## src/rtl/axi_lite_pkg.sv

```systemverilog
// Shared types and constants for the AXI4-Lite slave write path.
// Response codes, FSM states and the debug view exposed by the slave.
package axi_lite_pkg;

    localparam int AXI_DATA_W = 32;
    localparam int AXI_STRB_W = 4;
    localparam int AXI_PROT_W = 3;

    localparam logic [1:0] RESP_OKAY   = 2'b00;
    localparam logic [1:0] RESP_SLVERR = 2'b10;

    typedef enum logic [1:0] {
        IDLE  = 2'd0,
        WRITE = 2'd1,
        RESP  = 2'd2
    } state_t;

    typedef struct packed {
        state_t state;
        logic   aw_full;
        logic   w_full;
    } dbg_t;

    function automatic logic [1:0] resp_code(input logic err);
        return err ? RESP_SLVERR : RESP_OKAY;
    endfunction

endpackage

```

## src/rtl/axi_lite_hold_reg.sv

```systemverilog
// One-entry payload holding register with a full flag.
// Loads on valid && ready; the owner clears the flag once the payload is consumed.
module axi_lite_hold_reg #(
    parameter int WIDTH = 8
) (
    input  logic             clk_i,
    input  logic             rst_ni,
    input  logic             valid_i,
    input  logic             ready_i,
    input  logic             clear_i,
    input  logic [WIDTH-1:0] data_i,
    output logic             full_o,
    output logic [WIDTH-1:0] data_o
);

    logic             full_q, full_d;
    logic [WIDTH-1:0] data_q, data_d;
    logic             load;

    assign load = valid_i && ready_i;

    always_comb begin
        full_d = full_q;
        data_d = data_q;
        if (load) begin
            full_d = 1'b1;
            data_d = data_i;
        end
        // Clear and load never coincide: ready is low while the owner consumes.
        if (clear_i) begin
            full_d = 1'b0;
        end
    end

    always_ff @(posedge clk_i or negedge rst_ni) begin
        if (!rst_ni) begin
            full_q <= 1'b0;
            data_q <= '0;
        end else begin
            full_q <= full_d;
            data_q <= data_d;
        end
    end

    assign full_o = full_q;
    assign data_o = data_q;

endmodule

```

## src/rtl/axi_lite_write_slave.sv

```systemverilog
// AXI4-Lite slave write path: collects one AW and one W beat, issues a single
// register-bank write strobe, then returns OKAY or SLVERR on the B channel.
module axi_lite_write_slave
    import axi_lite_pkg::*;
#(
    parameter int ADDR_WIDTH    = 32,
    parameter int DATA_WIDTH    = AXI_DATA_W,
    parameter int NUM_REGS      = 16,
    parameter bit PRIV_REQUIRED = 1'b0,
    localparam int IDX_W        = $clog2(NUM_REGS)
) (
    input  logic                  ACLK,
    input  logic                  ARESETn,
    input  logic [ADDR_WIDTH-1:0] AWADDR,
    input  logic [AXI_PROT_W-1:0] AWPROT,
    input  logic                  AWVALID,
    output logic                  AWREADY,
    input  logic [DATA_WIDTH-1:0] WDATA,
    input  logic [AXI_STRB_W-1:0] WSTRB,
    input  logic                  WVALID,
    output logic                  WREADY,
    output logic [1:0]            BRESP,
    output logic                  BVALID,
    input  logic                  BREADY,
    output logic                  reg_wr_en,
    output logic [IDX_W-1:0]      reg_wr_idx,
    output logic [DATA_WIDTH-1:0] reg_wr_data,
    output logic [AXI_STRB_W-1:0] reg_wr_strb,
    output dbg_t                  dbg_o
);

    localparam int AW_W   = ADDR_WIDTH + AXI_PROT_W;
    localparam int W_W    = DATA_WIDTH + AXI_STRB_W;
    localparam int WORD_W = ADDR_WIDTH - 2;
    localparam logic [WORD_W-1:0] NUM_REGS_W = WORD_W'(NUM_REGS);

    state_t                state_q, state_d;
    logic                  out_en_q;
    logic                  aw_full, w_full;
    logic                  aw_hs, w_hs, b_hs;
    logic [AW_W-1:0]       aw_payload;
    logic [W_W-1:0]        w_payload;
    logic [ADDR_WIDTH-1:0] aw_addr;
    logic [AXI_PROT_W-1:0] aw_prot;
    logic [DATA_WIDTH-1:0] w_data;
    logic [AXI_STRB_W-1:0] w_strb;
    logic [WORD_W-1:0]     word;
    logic                  err;
    logic                  unused_aw_bits;

    // Handshakes: a beat transfers on a rising edge where VALID && READY.
    // READY is decoded purely from flops (state, full flags, out_en_q), so
    // there is never a combinational path from any VALID to any READY.
    // out_en_q keeps both READYs low while reset is asserted and for the
    // first cycle after its release.
    assign AWREADY = out_en_q && (state_q == IDLE) && !aw_full;
    assign WREADY  = out_en_q && (state_q == IDLE) && !w_full;
    assign aw_hs   = AWVALID && AWREADY;
    assign w_hs    = WVALID && WREADY;
    assign b_hs    = BVALID && BREADY;

    axi_lite_hold_reg #(.WIDTH(AW_W)) u_aw_hold (
        .clk_i   (ACLK),
        .rst_ni  (ARESETn),
        .valid_i (AWVALID),
        .ready_i (AWREADY),
        .clear_i (b_hs),
        .data_i  ({AWADDR, AWPROT}),
        .full_o  (aw_full),
        .data_o  (aw_payload)
    );

    axi_lite_hold_reg #(.WIDTH(W_W)) u_w_hold (
        .clk_i   (ACLK),
        .rst_ni  (ARESETn),
        .valid_i (WVALID),
        .ready_i (WREADY),
        .clear_i (b_hs),
        .data_i  ({WDATA, WSTRB}),
        .full_o  (w_full),
        .data_o  (w_payload)
    );

    assign {aw_addr, aw_prot} = aw_payload;
    assign {w_data, w_strb}   = w_payload;

    // Byte offset bits and the non-privilege PROT bits carry no meaning here.
    assign unused_aw_bits = ^{aw_addr[1:0], aw_prot[2:1]};

    assign word = aw_addr[ADDR_WIDTH-1:2];
    assign err  = (word >= NUM_REGS_W) || (PRIV_REQUIRED && !aw_prot[0]);

    always_ff @(posedge ACLK or negedge ARESETn) begin
        if (!ARESETn) begin
            state_q  <= IDLE;
            out_en_q <= 1'b0;
        end else begin
            state_q  <= state_d;
            out_en_q <= 1'b1;
        end
    end

    always_comb begin
        state_d     = state_q;
        BVALID      = 1'b0;
        BRESP       = RESP_OKAY;
        reg_wr_en   = 1'b0;
        reg_wr_idx  = '0;
        reg_wr_data = '0;
        reg_wr_strb = '0;
        unique case (state_q)
            IDLE: begin
                // A beat landing on this edge counts as captured.
                if ((aw_full || aw_hs) && (w_full || w_hs)) begin
                    state_d = WRITE;
                end
            end
            WRITE: begin
                reg_wr_en   = !err;
                reg_wr_idx  = word[IDX_W-1:0];
                reg_wr_data = w_data;
                reg_wr_strb = w_strb;
                state_d     = RESP;
            end
            RESP: begin
                BVALID = 1'b1;
                BRESP  = resp_code(err);
                if (BREADY) begin
                    state_d = IDLE;
                end
            end
            default: begin
                state_d = IDLE;
            end
        endcase
    end

    assign dbg_o = '{state: state_q, aw_full: aw_full, w_full: w_full};

endmodule

```

## config.mk

```make
export PLATFORM = ihp-sg13g2
export DESIGN_NAME = axi_lite_write_slave
export DESIGN_NICKNAME = d
export VERILOG_FILES = /design/src/rtl/axi_lite_pkg.sv /design/src/rtl/axi_lite_hold_reg.sv /design/src/rtl/axi_lite_write_slave.sv
export SDC_FILE = /design/constraint.sdc
export NUM_CORES = 1
export LEC_CHECK = 0
export ABC_CLOCK_PERIOD_IN_PS = 2000
export BUFFER_PORTS_ARGS = -buffer_cell sg13g2_buf_1
export CORE_ASPECT_RATIO = 1.5
export CORE_MARGIN = 35
export CORE_UTILIZATION = 47
export DETAILED_ROUTE_END_ITERATION = 8
export GPL_TIMING_DRIVEN = 0
export HOLD_SLACK_MARGIN = 0.05
export PLACE_DENSITY = 0.9
export SLEW_MARGIN = 20
export SYNTH_ARGS = -nofsm -noshare
export SYNTH_HDL_FRONTEND = slang
export SYNTH_SLANG_ARGS = --single-unit
```

## constraint.sdc

```tcl
create_clock -name ACLK -period 2 [get_ports ACLK]
set_input_delay 0.3 -clock ACLK [delete_from_list [all_inputs] [get_ports ACLK]]
set_output_delay 0.3 -clock ACLK [all_outputs]
set_load 0.03 [all_outputs]
```

==> flow_summary.ini, run 1 <==
[outcome]
outcome = finished with violations
violations = max-fanout violations

[global_routing]
track_usage = 0.0558
grt_remaining_overflow = 0
grt_antenna_before_repair = 0
grt_pass1_wl_um = 19000
grt_max_degree = 17
grt_pass1_vias = 2315

[setup_path]
cp_data_required_time_ps = 1700
crit_path_max_fanout = 8
critPathTopFamily = buffers and inverters
worst_setup_path_start_kind = register
critical_path.slowest_cell = dfrbpq_1
crit_path_end_kind = output port
critical_path_arrival_ps = 1400
critPathKind = register to output port
crit_chain = nor2b_1 -> buf_1 -> buf_1 -> buf_1 -> and2_1 -> buf_1
path_common_cell = buf_1
path_buf_inv = 4
rrSetupSlack_ps = 590
max_stage_delay_ps = 220

[final_layout]
area_growth_syn_to_layout_pct = 26.6
fillers = 556
drive_gt1_frac = 0.0636
final_common_cell = buf_1
antenna_cells = 0
final_cell_mix = buf_1, dfrbpq_1, mux2_1
nets = 462

[clock_tree]
cts_inserted_buffers = 17
clkSlewWorstSetupHoldPaths_ps = 30
holdBufCountCts = 0
clock-sinks = 71
postCtsResizedCells = 0
clock_latency_ps = 330
cts_tree = done
clock_path_buffers = 2
postCtsSetupBuffers = 0
cts_root_buffer = buf_4
htreeDepth = 4

[sta]
finalSetupViolCount = 0
drv_fanout = 1
max_slew_margin = 0.885
drv_slew = 0
post-route-period-util = 0.849
hold_ws_ps = 143
finalWorstSetupSlack_ps = 303
fmax_mhz = 589
finalSetupTns_ps = 0
hold_violations = 0
finalCriticalPeriod_ps = 1700
fin_skew_ps = 2.66
rsz0062_at_grt = false
worstMarginPinSlew_ps = 289

[logic_synthesis]
yosys_warnings = 1
syn-cell-area_mm2 = 0.00553
syn_nets = 301
synth-seq-cells = 71
synth_area_per_cell_um2 = 24.6
seq_area_frac_synth = 0.629
synth_cell_types = 23
netlist_instances = 225

[drt]
wl_per_cell_um = 34.1
drcViolationCount = 0
via_per_inst = 5.45
wl_metal3_um = 6090
wl_metal4_um = 115
route.final.wire_length_um = 13400
routedLengthmetal2_um = 7200
firstDrtPassIters = 4
antenna_left = 0
drt_iter0_markers = 96
vias = 2140

[die]
die_area_mm2 = 0.0322
start_util = 0.487
rows = 34
ioPinCount = 126
die_w_um = 159
coreArea_mm2 = 0.0114
taps = 0
fp.dieH_um = 203

[placed_design]
place_ws_ps = 474
gp_congestion = 0.567
io_buffers = 119
dp_hpwl_um = 11400

[power_and_ir_drop]
p_int_mw = 4.17
p_seq_frac = 0.567
switchingPower_mw = 1.32
pwr-share-comb = 0.250
ir_worst_vdd_mv = 6.05
power_density_mw_per_mm2 = 783
p_sw_frac = 0.240
clockPowerShare = 0.183
p_leak_nw = 321

[run]
cap_violations = 0

[hold_path]
worstHoldPathType = input pin to register
[through the flow]
stage | area, µm² | power, mW | cells | utilization
after CTS | 7000 | 5.53 | 393 | 0.617
after global placement | 6390 | 4.43 | 344 | 0.563
after floorplan | 5530 | 4.05 | 225 | -
after global routing | 7000 | 5.71 | 393 | 0.617
after detailed placement | 6560 | 4.52 | 367 | 0.578
final | 7000 | 5.48 | 393 | 0.617
[worst paths after layout]
check                                      endpoint  depth (start not counted)               start
worst max-delay path                reg_wr_data[28]                          6          state_q[0]
worst min-delay path               u_aw_hold.full_o                          2              BREADY
worst max register to register  u_w_hold.data_o[33]                          7          state_q[1]
worst min register to register   u_w_hold.data_o[4]                          1  u_w_hold.data_o[4]
max in group asynchronous       u_w_hold.data_o[22]                          4             ARESETn
min in group asynchronous       u_w_hold.data_o[34]                          2             ARESETn
[worst reg2reg max path: stages, from the launching register on]
cell      delay, ps
dfrbpq_1        200
nor2_2          100
nand4_1         150
buf_4           120
buf_1           210
buf_8           140
buf_1           180
mux2_1          190
[layout make-up]
cell class | instances | area, µm² | area share
sequential | 71 | 3480 | 0.497
multi-input combinational | 133 | 1830 | 0.261
timing repair buffer | 142 | 1030 | 0.147
clock buffer | 17 | 392 | 0.0560
buffer | 16 | 194 | 0.0277
clock inverter | 9 | 49.0 | 0.00700
inverter | 3 | 16.3 | 0.00233
tie | 2 | 14.5 | 0.00207
[power by group through the flow]
stage                     registers (mW)  clock network [mW]  logic [mW]
after floorplan                     3.06                   0       0.984
after global placement              3.12                   0        1.31
after global routing                3.16                1.07        1.48
final                               3.11                1.00        1.37
after detailed placement            3.14                   0        1.38
after CTS                           3.12                1.02        1.39
[synthesized netlist by cell type (all sizes together)]
library cell | n | area share
nor3 | 1 | 0.0016
and4 | 1 | 0.0026
nand2b | 1 | 0.0016
or2 | 1 | 0.0016
nor2 | 6 | 0.0085
dfrbpq | 71 | 0.63
a21oi | 2 | 0.0033
tiehi | 1 | 0.0013
o21ai | 1 | 0.0016
nor2b | 1 | 0.0016
nand2 | 1 | 0.0013
nor4 | 6 | 0.012
and2 | 40 | 0.066
and3 | 2 | 0.0046
nand4 | 2 | 0.0039
a22oi | 2 | 0.0039
inv | 3 | 0.0030
tielo | 1 | 0.0013
buf | 16 | 0.035
mux2 | 66 | 0.22
[sequential cells by signal, summed over array words and instances, names as in the netlist]
| signal | count |
|---|---|
| out_en_q | 1 |
| state_q | 2 |
| u_aw_hold.data_o | 30 |
| u_w_hold.data_o | 36 |
| u_aw_hold.full_o | 1 |
| u_w_hold.full_o | 1 |
[per-layer routing]
| metal | GRT usage | part of all wire | vias up |
|---|---|---|---|
| Metal5 | 0 | 0 | - |
| Metal4 | 0 | 0.0086 | 0 |
| Metal3 | 0.0922 | 0.45 | 20 |
| Metal2 | 0.136 | 0.54 | 963 |
| Metal1 | - | - | 1157 |
[cell families (layout without fill, tap and decap cells)]
| kind of cell | after synthesis | after routing | synth area share |
|---|---|---|---|
| DFF | 71 | 71 | 0.629 |
| buffers and inverters | 19 | 187 | 0.0381 |
| other | 2 | 2 | 0.00262 |
| muxes | 66 | 66 | 0.217 |
| and+or+nand+nor | 62 | 62 | 0.105 |
| AOI/OAI and AO/OA | 5 | 5 | 0.00884 |
(Power assumes the default switching activity.)
==> inputs of run 2 (changes only) <==
--- a/config.mk
+++ b/config.mk
@@ -5,11 +5,11 @@
 export SDC_FILE = /design/constraint.sdc
 export NUM_CORES = 1
 export LEC_CHECK = 0
-export ABC_CLOCK_PERIOD_IN_PS = 2000
+export ABC_CLOCK_PERIOD_IN_PS = 1400
 export BUFFER_PORTS_ARGS = -buffer_cell sg13g2_buf_1
 export CORE_ASPECT_RATIO = 1.5
 export CORE_MARGIN = 35
-export CORE_UTILIZATION = 47
+export CORE_UTILIZATION = 45
 export DETAILED_ROUTE_END_ITERATION = 8
 export GPL_TIMING_DRIVEN = 0
 export HOLD_SLACK_MARGIN = 0.05
==> constraint.sdc (replaced) <==
create_clock -name ACLK -period 1.4 [get_ports ACLK]
set_input_delay 0.21 -clock ACLK [delete_from_list [all_inputs] [get_ports ACLK]]
set_output_delay 0.21 -clock ACLK [all_outputs]
set_load 0.03 [all_outputs]
==> flow_summary.ini, run 2 (synthesized netlist as in run 1, its figures left out) <==
[final_layout]
regArea_mm2 = 0.00348
nets = 474
multiInputGateArea_mm2 = 0.00190
fillers = 572
drive_gt1_frac = 0.202
antenna_cells = 0
fin_cells = 405
final_common_cell = buf_1
area_growth_syn_to_layout_pct = 37.2
final_cell_mix = buf_1, dfrbpq_1, mux2_1
largest_reg_flops = 36

[sta]
finalSetupViolCount = 0
drv_slew = 0
drv_fanout = 1
max_slew_margin = 0.882
worstMarginPinSlew_ps = 295
fin_skew_ps = 5.40
fmax_mhz = 740
finalCriticalPeriod_ps = 1350
post-route-period-util = 0.965
hold_violations = 0

[global_routing]
grt_antenna_before_repair = 0
grt_pass1_vias = 2423
track_usage = 0.0572
grt_pass1_wl_um = 19900
grt_remaining_overflow = 0
grt_max_degree = 17

[die]
taps = 0
start_util = 0.463
coreArea_mm2 = 0.0119
die_w_um = 161
ioPinCount = 126
rows = 35
die_area_mm2 = 0.0330
fp.dieH_um = 206

[clock_tree]
cts_inserted_buffers = 17
cts_root_buffer = buf_4
htreeDepth = 4
clock-sinks = 71
cts_tree = done
clkSlewWorstSetupHoldPaths_ps = 30
clock_path_buffers = 2
clock_latency_ps = 330

[setup_path]
crit_path_end_kind = output port
critical_path_arrival_ps = 1140
crit_path_max_fanout = 8
worst_setup_path_start_kind = register
critPathKind = register to output port
cp_data_required_time_ps = 1190

[drt]
vias = 2273
drt_iter0_markers = 112
routedLengthmetal2_um = 7700
wl_metal3_um = 6640
firstDrtPassIters = 4
wl_metal4_um = 111
drcViolationCount = 0
antenna_left = 0
wl_per_cell_um = 35.7
via_per_inst = 5.61
route.final.wire_length_um = 14500

[hold_path]
worstHoldPathType = input pin to register

[placed_design]
io_buffers = 119
dp_hpwl_um = 11800
place_inst = 367
gp_congestion = 0.578

[power_and_ir_drop]
power_density_mw_per_mm2 = 1090
finalPower_mw = 8.28
ir_worst_vdd_mv = 5.63
p_leak_nw = 336

[run]
cap_violations = 0

[outcome]
violations = max-fanout violations
outcome = finished with violations
run 2: worst paths after layout:
check                           slack (ps)                start                   to  cells past startpoint
worst max-delay path                    50           state_q[0]       reg_wr_data[0]                      6
worst min-delay path                    70             WSTRB[1]   u_w_hold.data_o[1]                      2
worst max register to register         130           state_q[1]  u_w_hold.data_o[11]                      7
worst min register to register         320  u_w_hold.data_o[31]  u_w_hold.data_o[31]                      1
max in group asynchronous              630              ARESETn  u_w_hold.data_o[21]                      4
min in group asynchronous              360              ARESETn   u_w_hold.data_o[9]                      3
run 2: critical path: stages, from the launching register on:
cell and delay, ps:
dfrbpq_2 200, nor2b_2 120, buf_8 90, buf_8 70, buf_4 100, and2_1 110, buf_4 120
run 2: final cells by class:
type	count	area share
clock buffer	17	0.0517
clock inverter	9	0.00646
tie	2	0.00191
buffer	16	0.0344
timing repair buffer	154	0.194
sequential	71	0.459
inverter	3	0.00215
multi-input combinational	133	0.250
run 2: timing repair:
action | in CTS | in global routing
resized for setup | 67 | 27
setup buffers | 1 | 2
hold endpoints to repair | 0 | 9
hold buffers | 0 | 9
endpoints found under the setup margin | 64 | 37
pin swaps | 0 | 3
run 2: report_power, final:
part           switching, mW  total [mW]  internal [mW]
sequential             0.379        4.49           4.11
clock                  0.548        1.43          0.879
combinational           1.07        2.36           1.29
run 2: stage by stage:
stage                     hold WS, ps  area [µm²]  worst slack (ps)   util  setup TNS [ps]
after global placement            307        6390              -684  0.536          -47240
after CTS                        50.5        7220             -1.74  0.605           -2.37
after detailed placement          308        6560             -24.8  0.550            -393
after global routing             50.4        7590             -24.9  0.635           -30.5
final                            66.0        7590              49.3  0.635               0
after floorplan                   289        5530               352      -               0
run 2: metal layers:
| metal | vias to the layer above | track usage | part of all wire |
|---|---|---|---|
| Metal5 | - | 0 | 0 |
| Metal4 | 0 | 0 | 0.0077 |
| Metal3 | 24 | 0.0953 | 0.46 |
| Metal2 | 1068 | 0.138 | 0.53 |
| Metal1 | 1181 | - | - |
==> inputs of run 3 (changes only) <==
--- a/config.mk
+++ b/config.mk
@@ -9,11 +9,12 @@
 export BUFFER_PORTS_ARGS = -buffer_cell sg13g2_buf_1
 export CORE_ASPECT_RATIO = 1.5
 export CORE_MARGIN = 35
-export CORE_UTILIZATION = 45
+export CORE_UTILIZATION = 46
+export CTS_BUF_LIST = sg13g2_buf_4 sg13g2_buf_8
 export DETAILED_ROUTE_END_ITERATION = 8
 export GPL_TIMING_DRIVEN = 0
 export HOLD_SLACK_MARGIN = 0.05
-export PLACE_DENSITY = 0.9
+export PLACE_DENSITY = 0.91
 export SLEW_MARGIN = 20
 export SYNTH_ARGS = -nofsm -noshare
 export SYNTH_HDL_FRONTEND = slang
==> flow_summary.ini, run 3 (synthesized netlist as in run 1, its figures left out) <==
[clock_tree]
cts_root_buffer = buf_4
clock-sinks = 71
cts_inserted_buffers = 17
htreeDepth = 4
clock_path_buffers = 2
clock_latency_ps = 330
cts_tree = done
clkSlewWorstSetupHoldPaths_ps = 30

[setup_path]
worstReg2RegStart = state_q[1]
critPathKind = register to output port
critPathTopFamily = simple AND/OR/NAND/NOR gates
critical_path_arrival_ps = 1160
crit_end = reg_wr_en
cp_data_required_time_ps = 1190
max_stage_delay_ps = 220
critical_path.slowest_cell = and4_1
crit_chain = nor4_2 -> and4_1 -> and3_1 -> buf_2
path_buf_inv = 1
path_depth = 4
rrSetupSlack_ps = 130
worst_setup_path_start_kind = register
crit_path_end_kind = output port
crit_start = u_aw_hold.data_o[30]
crit_path_max_fanout = 2
worstReg2RegEnd = u_w_hold.data_o[25]
r2r_cells = 7

[placed_design]
gp_congestion = 0.592
place_ws_ps = -41.4
io_buffers = 119
placed_area_mm2 = 0.00655
dp_hpwl_um = 11500

[sta]
finalSetupViolCount = 0
fmax_mhz = 728
worstMarginPinSlew_ps = 282
finalCriticalPeriod_ps = 1370
drv_slew = 0
max_slew_margin = 0.888
finalWorstSetupSlack_ps = 26.3
post-route-period-util = 0.981
fin_skew_ps = 3.53
hold_violations = 0
drv_fanout = 1

[final_layout]
final_cell_mix = buf_1, dfrbpq_1, mux2_1
postLayoutCoreUtil = 0.687
regArea_mm2 = 0.00348
final_common_cell = buf_1
postLayoutCellArea_mm2 = 0.00789
drive_gt1_frac = 0.190
nets = 491
multiInputGateArea_mm2 = 0.00189
antenna_cells = 0
largest_reg_flops = 36
fillers = 493
area_growth_syn_to_layout_pct = 42.6

[drt]
wl_per_cell_um = 35.3
route.final.wire_length_um = 14900
vias = 2367
firstDrtPassIters = 4
drcViolationCount = 0
via_per_inst = 5.61
drt_iter0_markers = 127
antenna_left = 0

[run]
cap_violations = 0

[die]
start_util = 0.482
taps = 0
die_area_mm2 = 0.0326
ioPinCount = 126
fp.dieH_um = 204
rows = 34
die_w_um = 160
coreArea_mm2 = 0.0115

[global_routing]
grt_max_degree = 17
grt_pass1_vias = 2409
grt_pass1_wl_um = 19400
grt_remaining_overflow = 0
grt_antenna_before_repair = 0
track_usage = 0.0567

[outcome]
outcome = finished with violations
violations = max-fanout violations

[power_and_ir_drop]
p_leak_nw = 301
ir_worst_vdd_mv = 7.68
power_density_mw_per_mm2 = 1060

[hold_path]
worstHoldPathType = input pin to register
[run 3: routing by layer]
layer   vias up  track usage  wire length, µm
Metal3       24       0.0981             6760
Metal2     1125        0.132             7990
Metal5        -            0                0
Metal1     1218            -                -
Metal4        0            0              126
[run 3: where the power goes]
part | total (mW) | switching [mW] | internal (mW)
logic | 2.41 | 1.08 | 1.33
registers | 4.49 | 0.380 | 4.11
clock network | 1.42 | 0.544 | 0.880
total | 8.32 | 2.00 | 6.32
[run 3: stage by stage]
step	hold WS, ps	power (mW)	setup TNS (ps)	instances
6_report	64.9	8.32	0	422
5_1_grt	46.9	8.65	-181	422
4_1_cts	51.0	8.08	-25.7	395
3_5_place_dp	309	6.46	-605	366
3_3_place_gp	303	6.33	-46650	344
2_1_floorplan	289	5.78	0	225
[run 3: worst min path at each step]
stage                              startpoint                   end  slack [ps]  depth (start not counted)
after floorplan                        BREADY       u_w_hold.full_o         290                          1
after global routing                 WDATA[7]   u_w_hold.data_o[11]          50                          2
after global placement               out_en_q            state_q[0]         300                          2
final                              AWADDR[20]  u_aw_hold.data_o[23]          60                          2
after CTS                           AWADDR[5]   u_aw_hold.data_o[8]          50                          2
after detailed placement  u_w_hold.data_o[18]   u_w_hold.data_o[18]         310                          1
[run 3: layout make-up]
class                           count  share of cell area
Sequential cell                    71               0.441
Multi-Input combinational cell    133               0.239
Clock buffer                       17              0.0497
Tie cell                            2             0.00184
Buffer                             16              0.0301
Timing Repair Buffer              171               0.230
Clock inverter                      9             0.00621
Inverter                            3             0.00207
[run 3: timing repair]
item / in CTS / in global routing
setup endpoints to repair: 63 / 58
setup buffers: 1 / 2
endpoints found under the hold margin: 2 / 26
hold buffers: 2 / 25
resized for setup: 64 / 32
pin swaps: 0 / 3
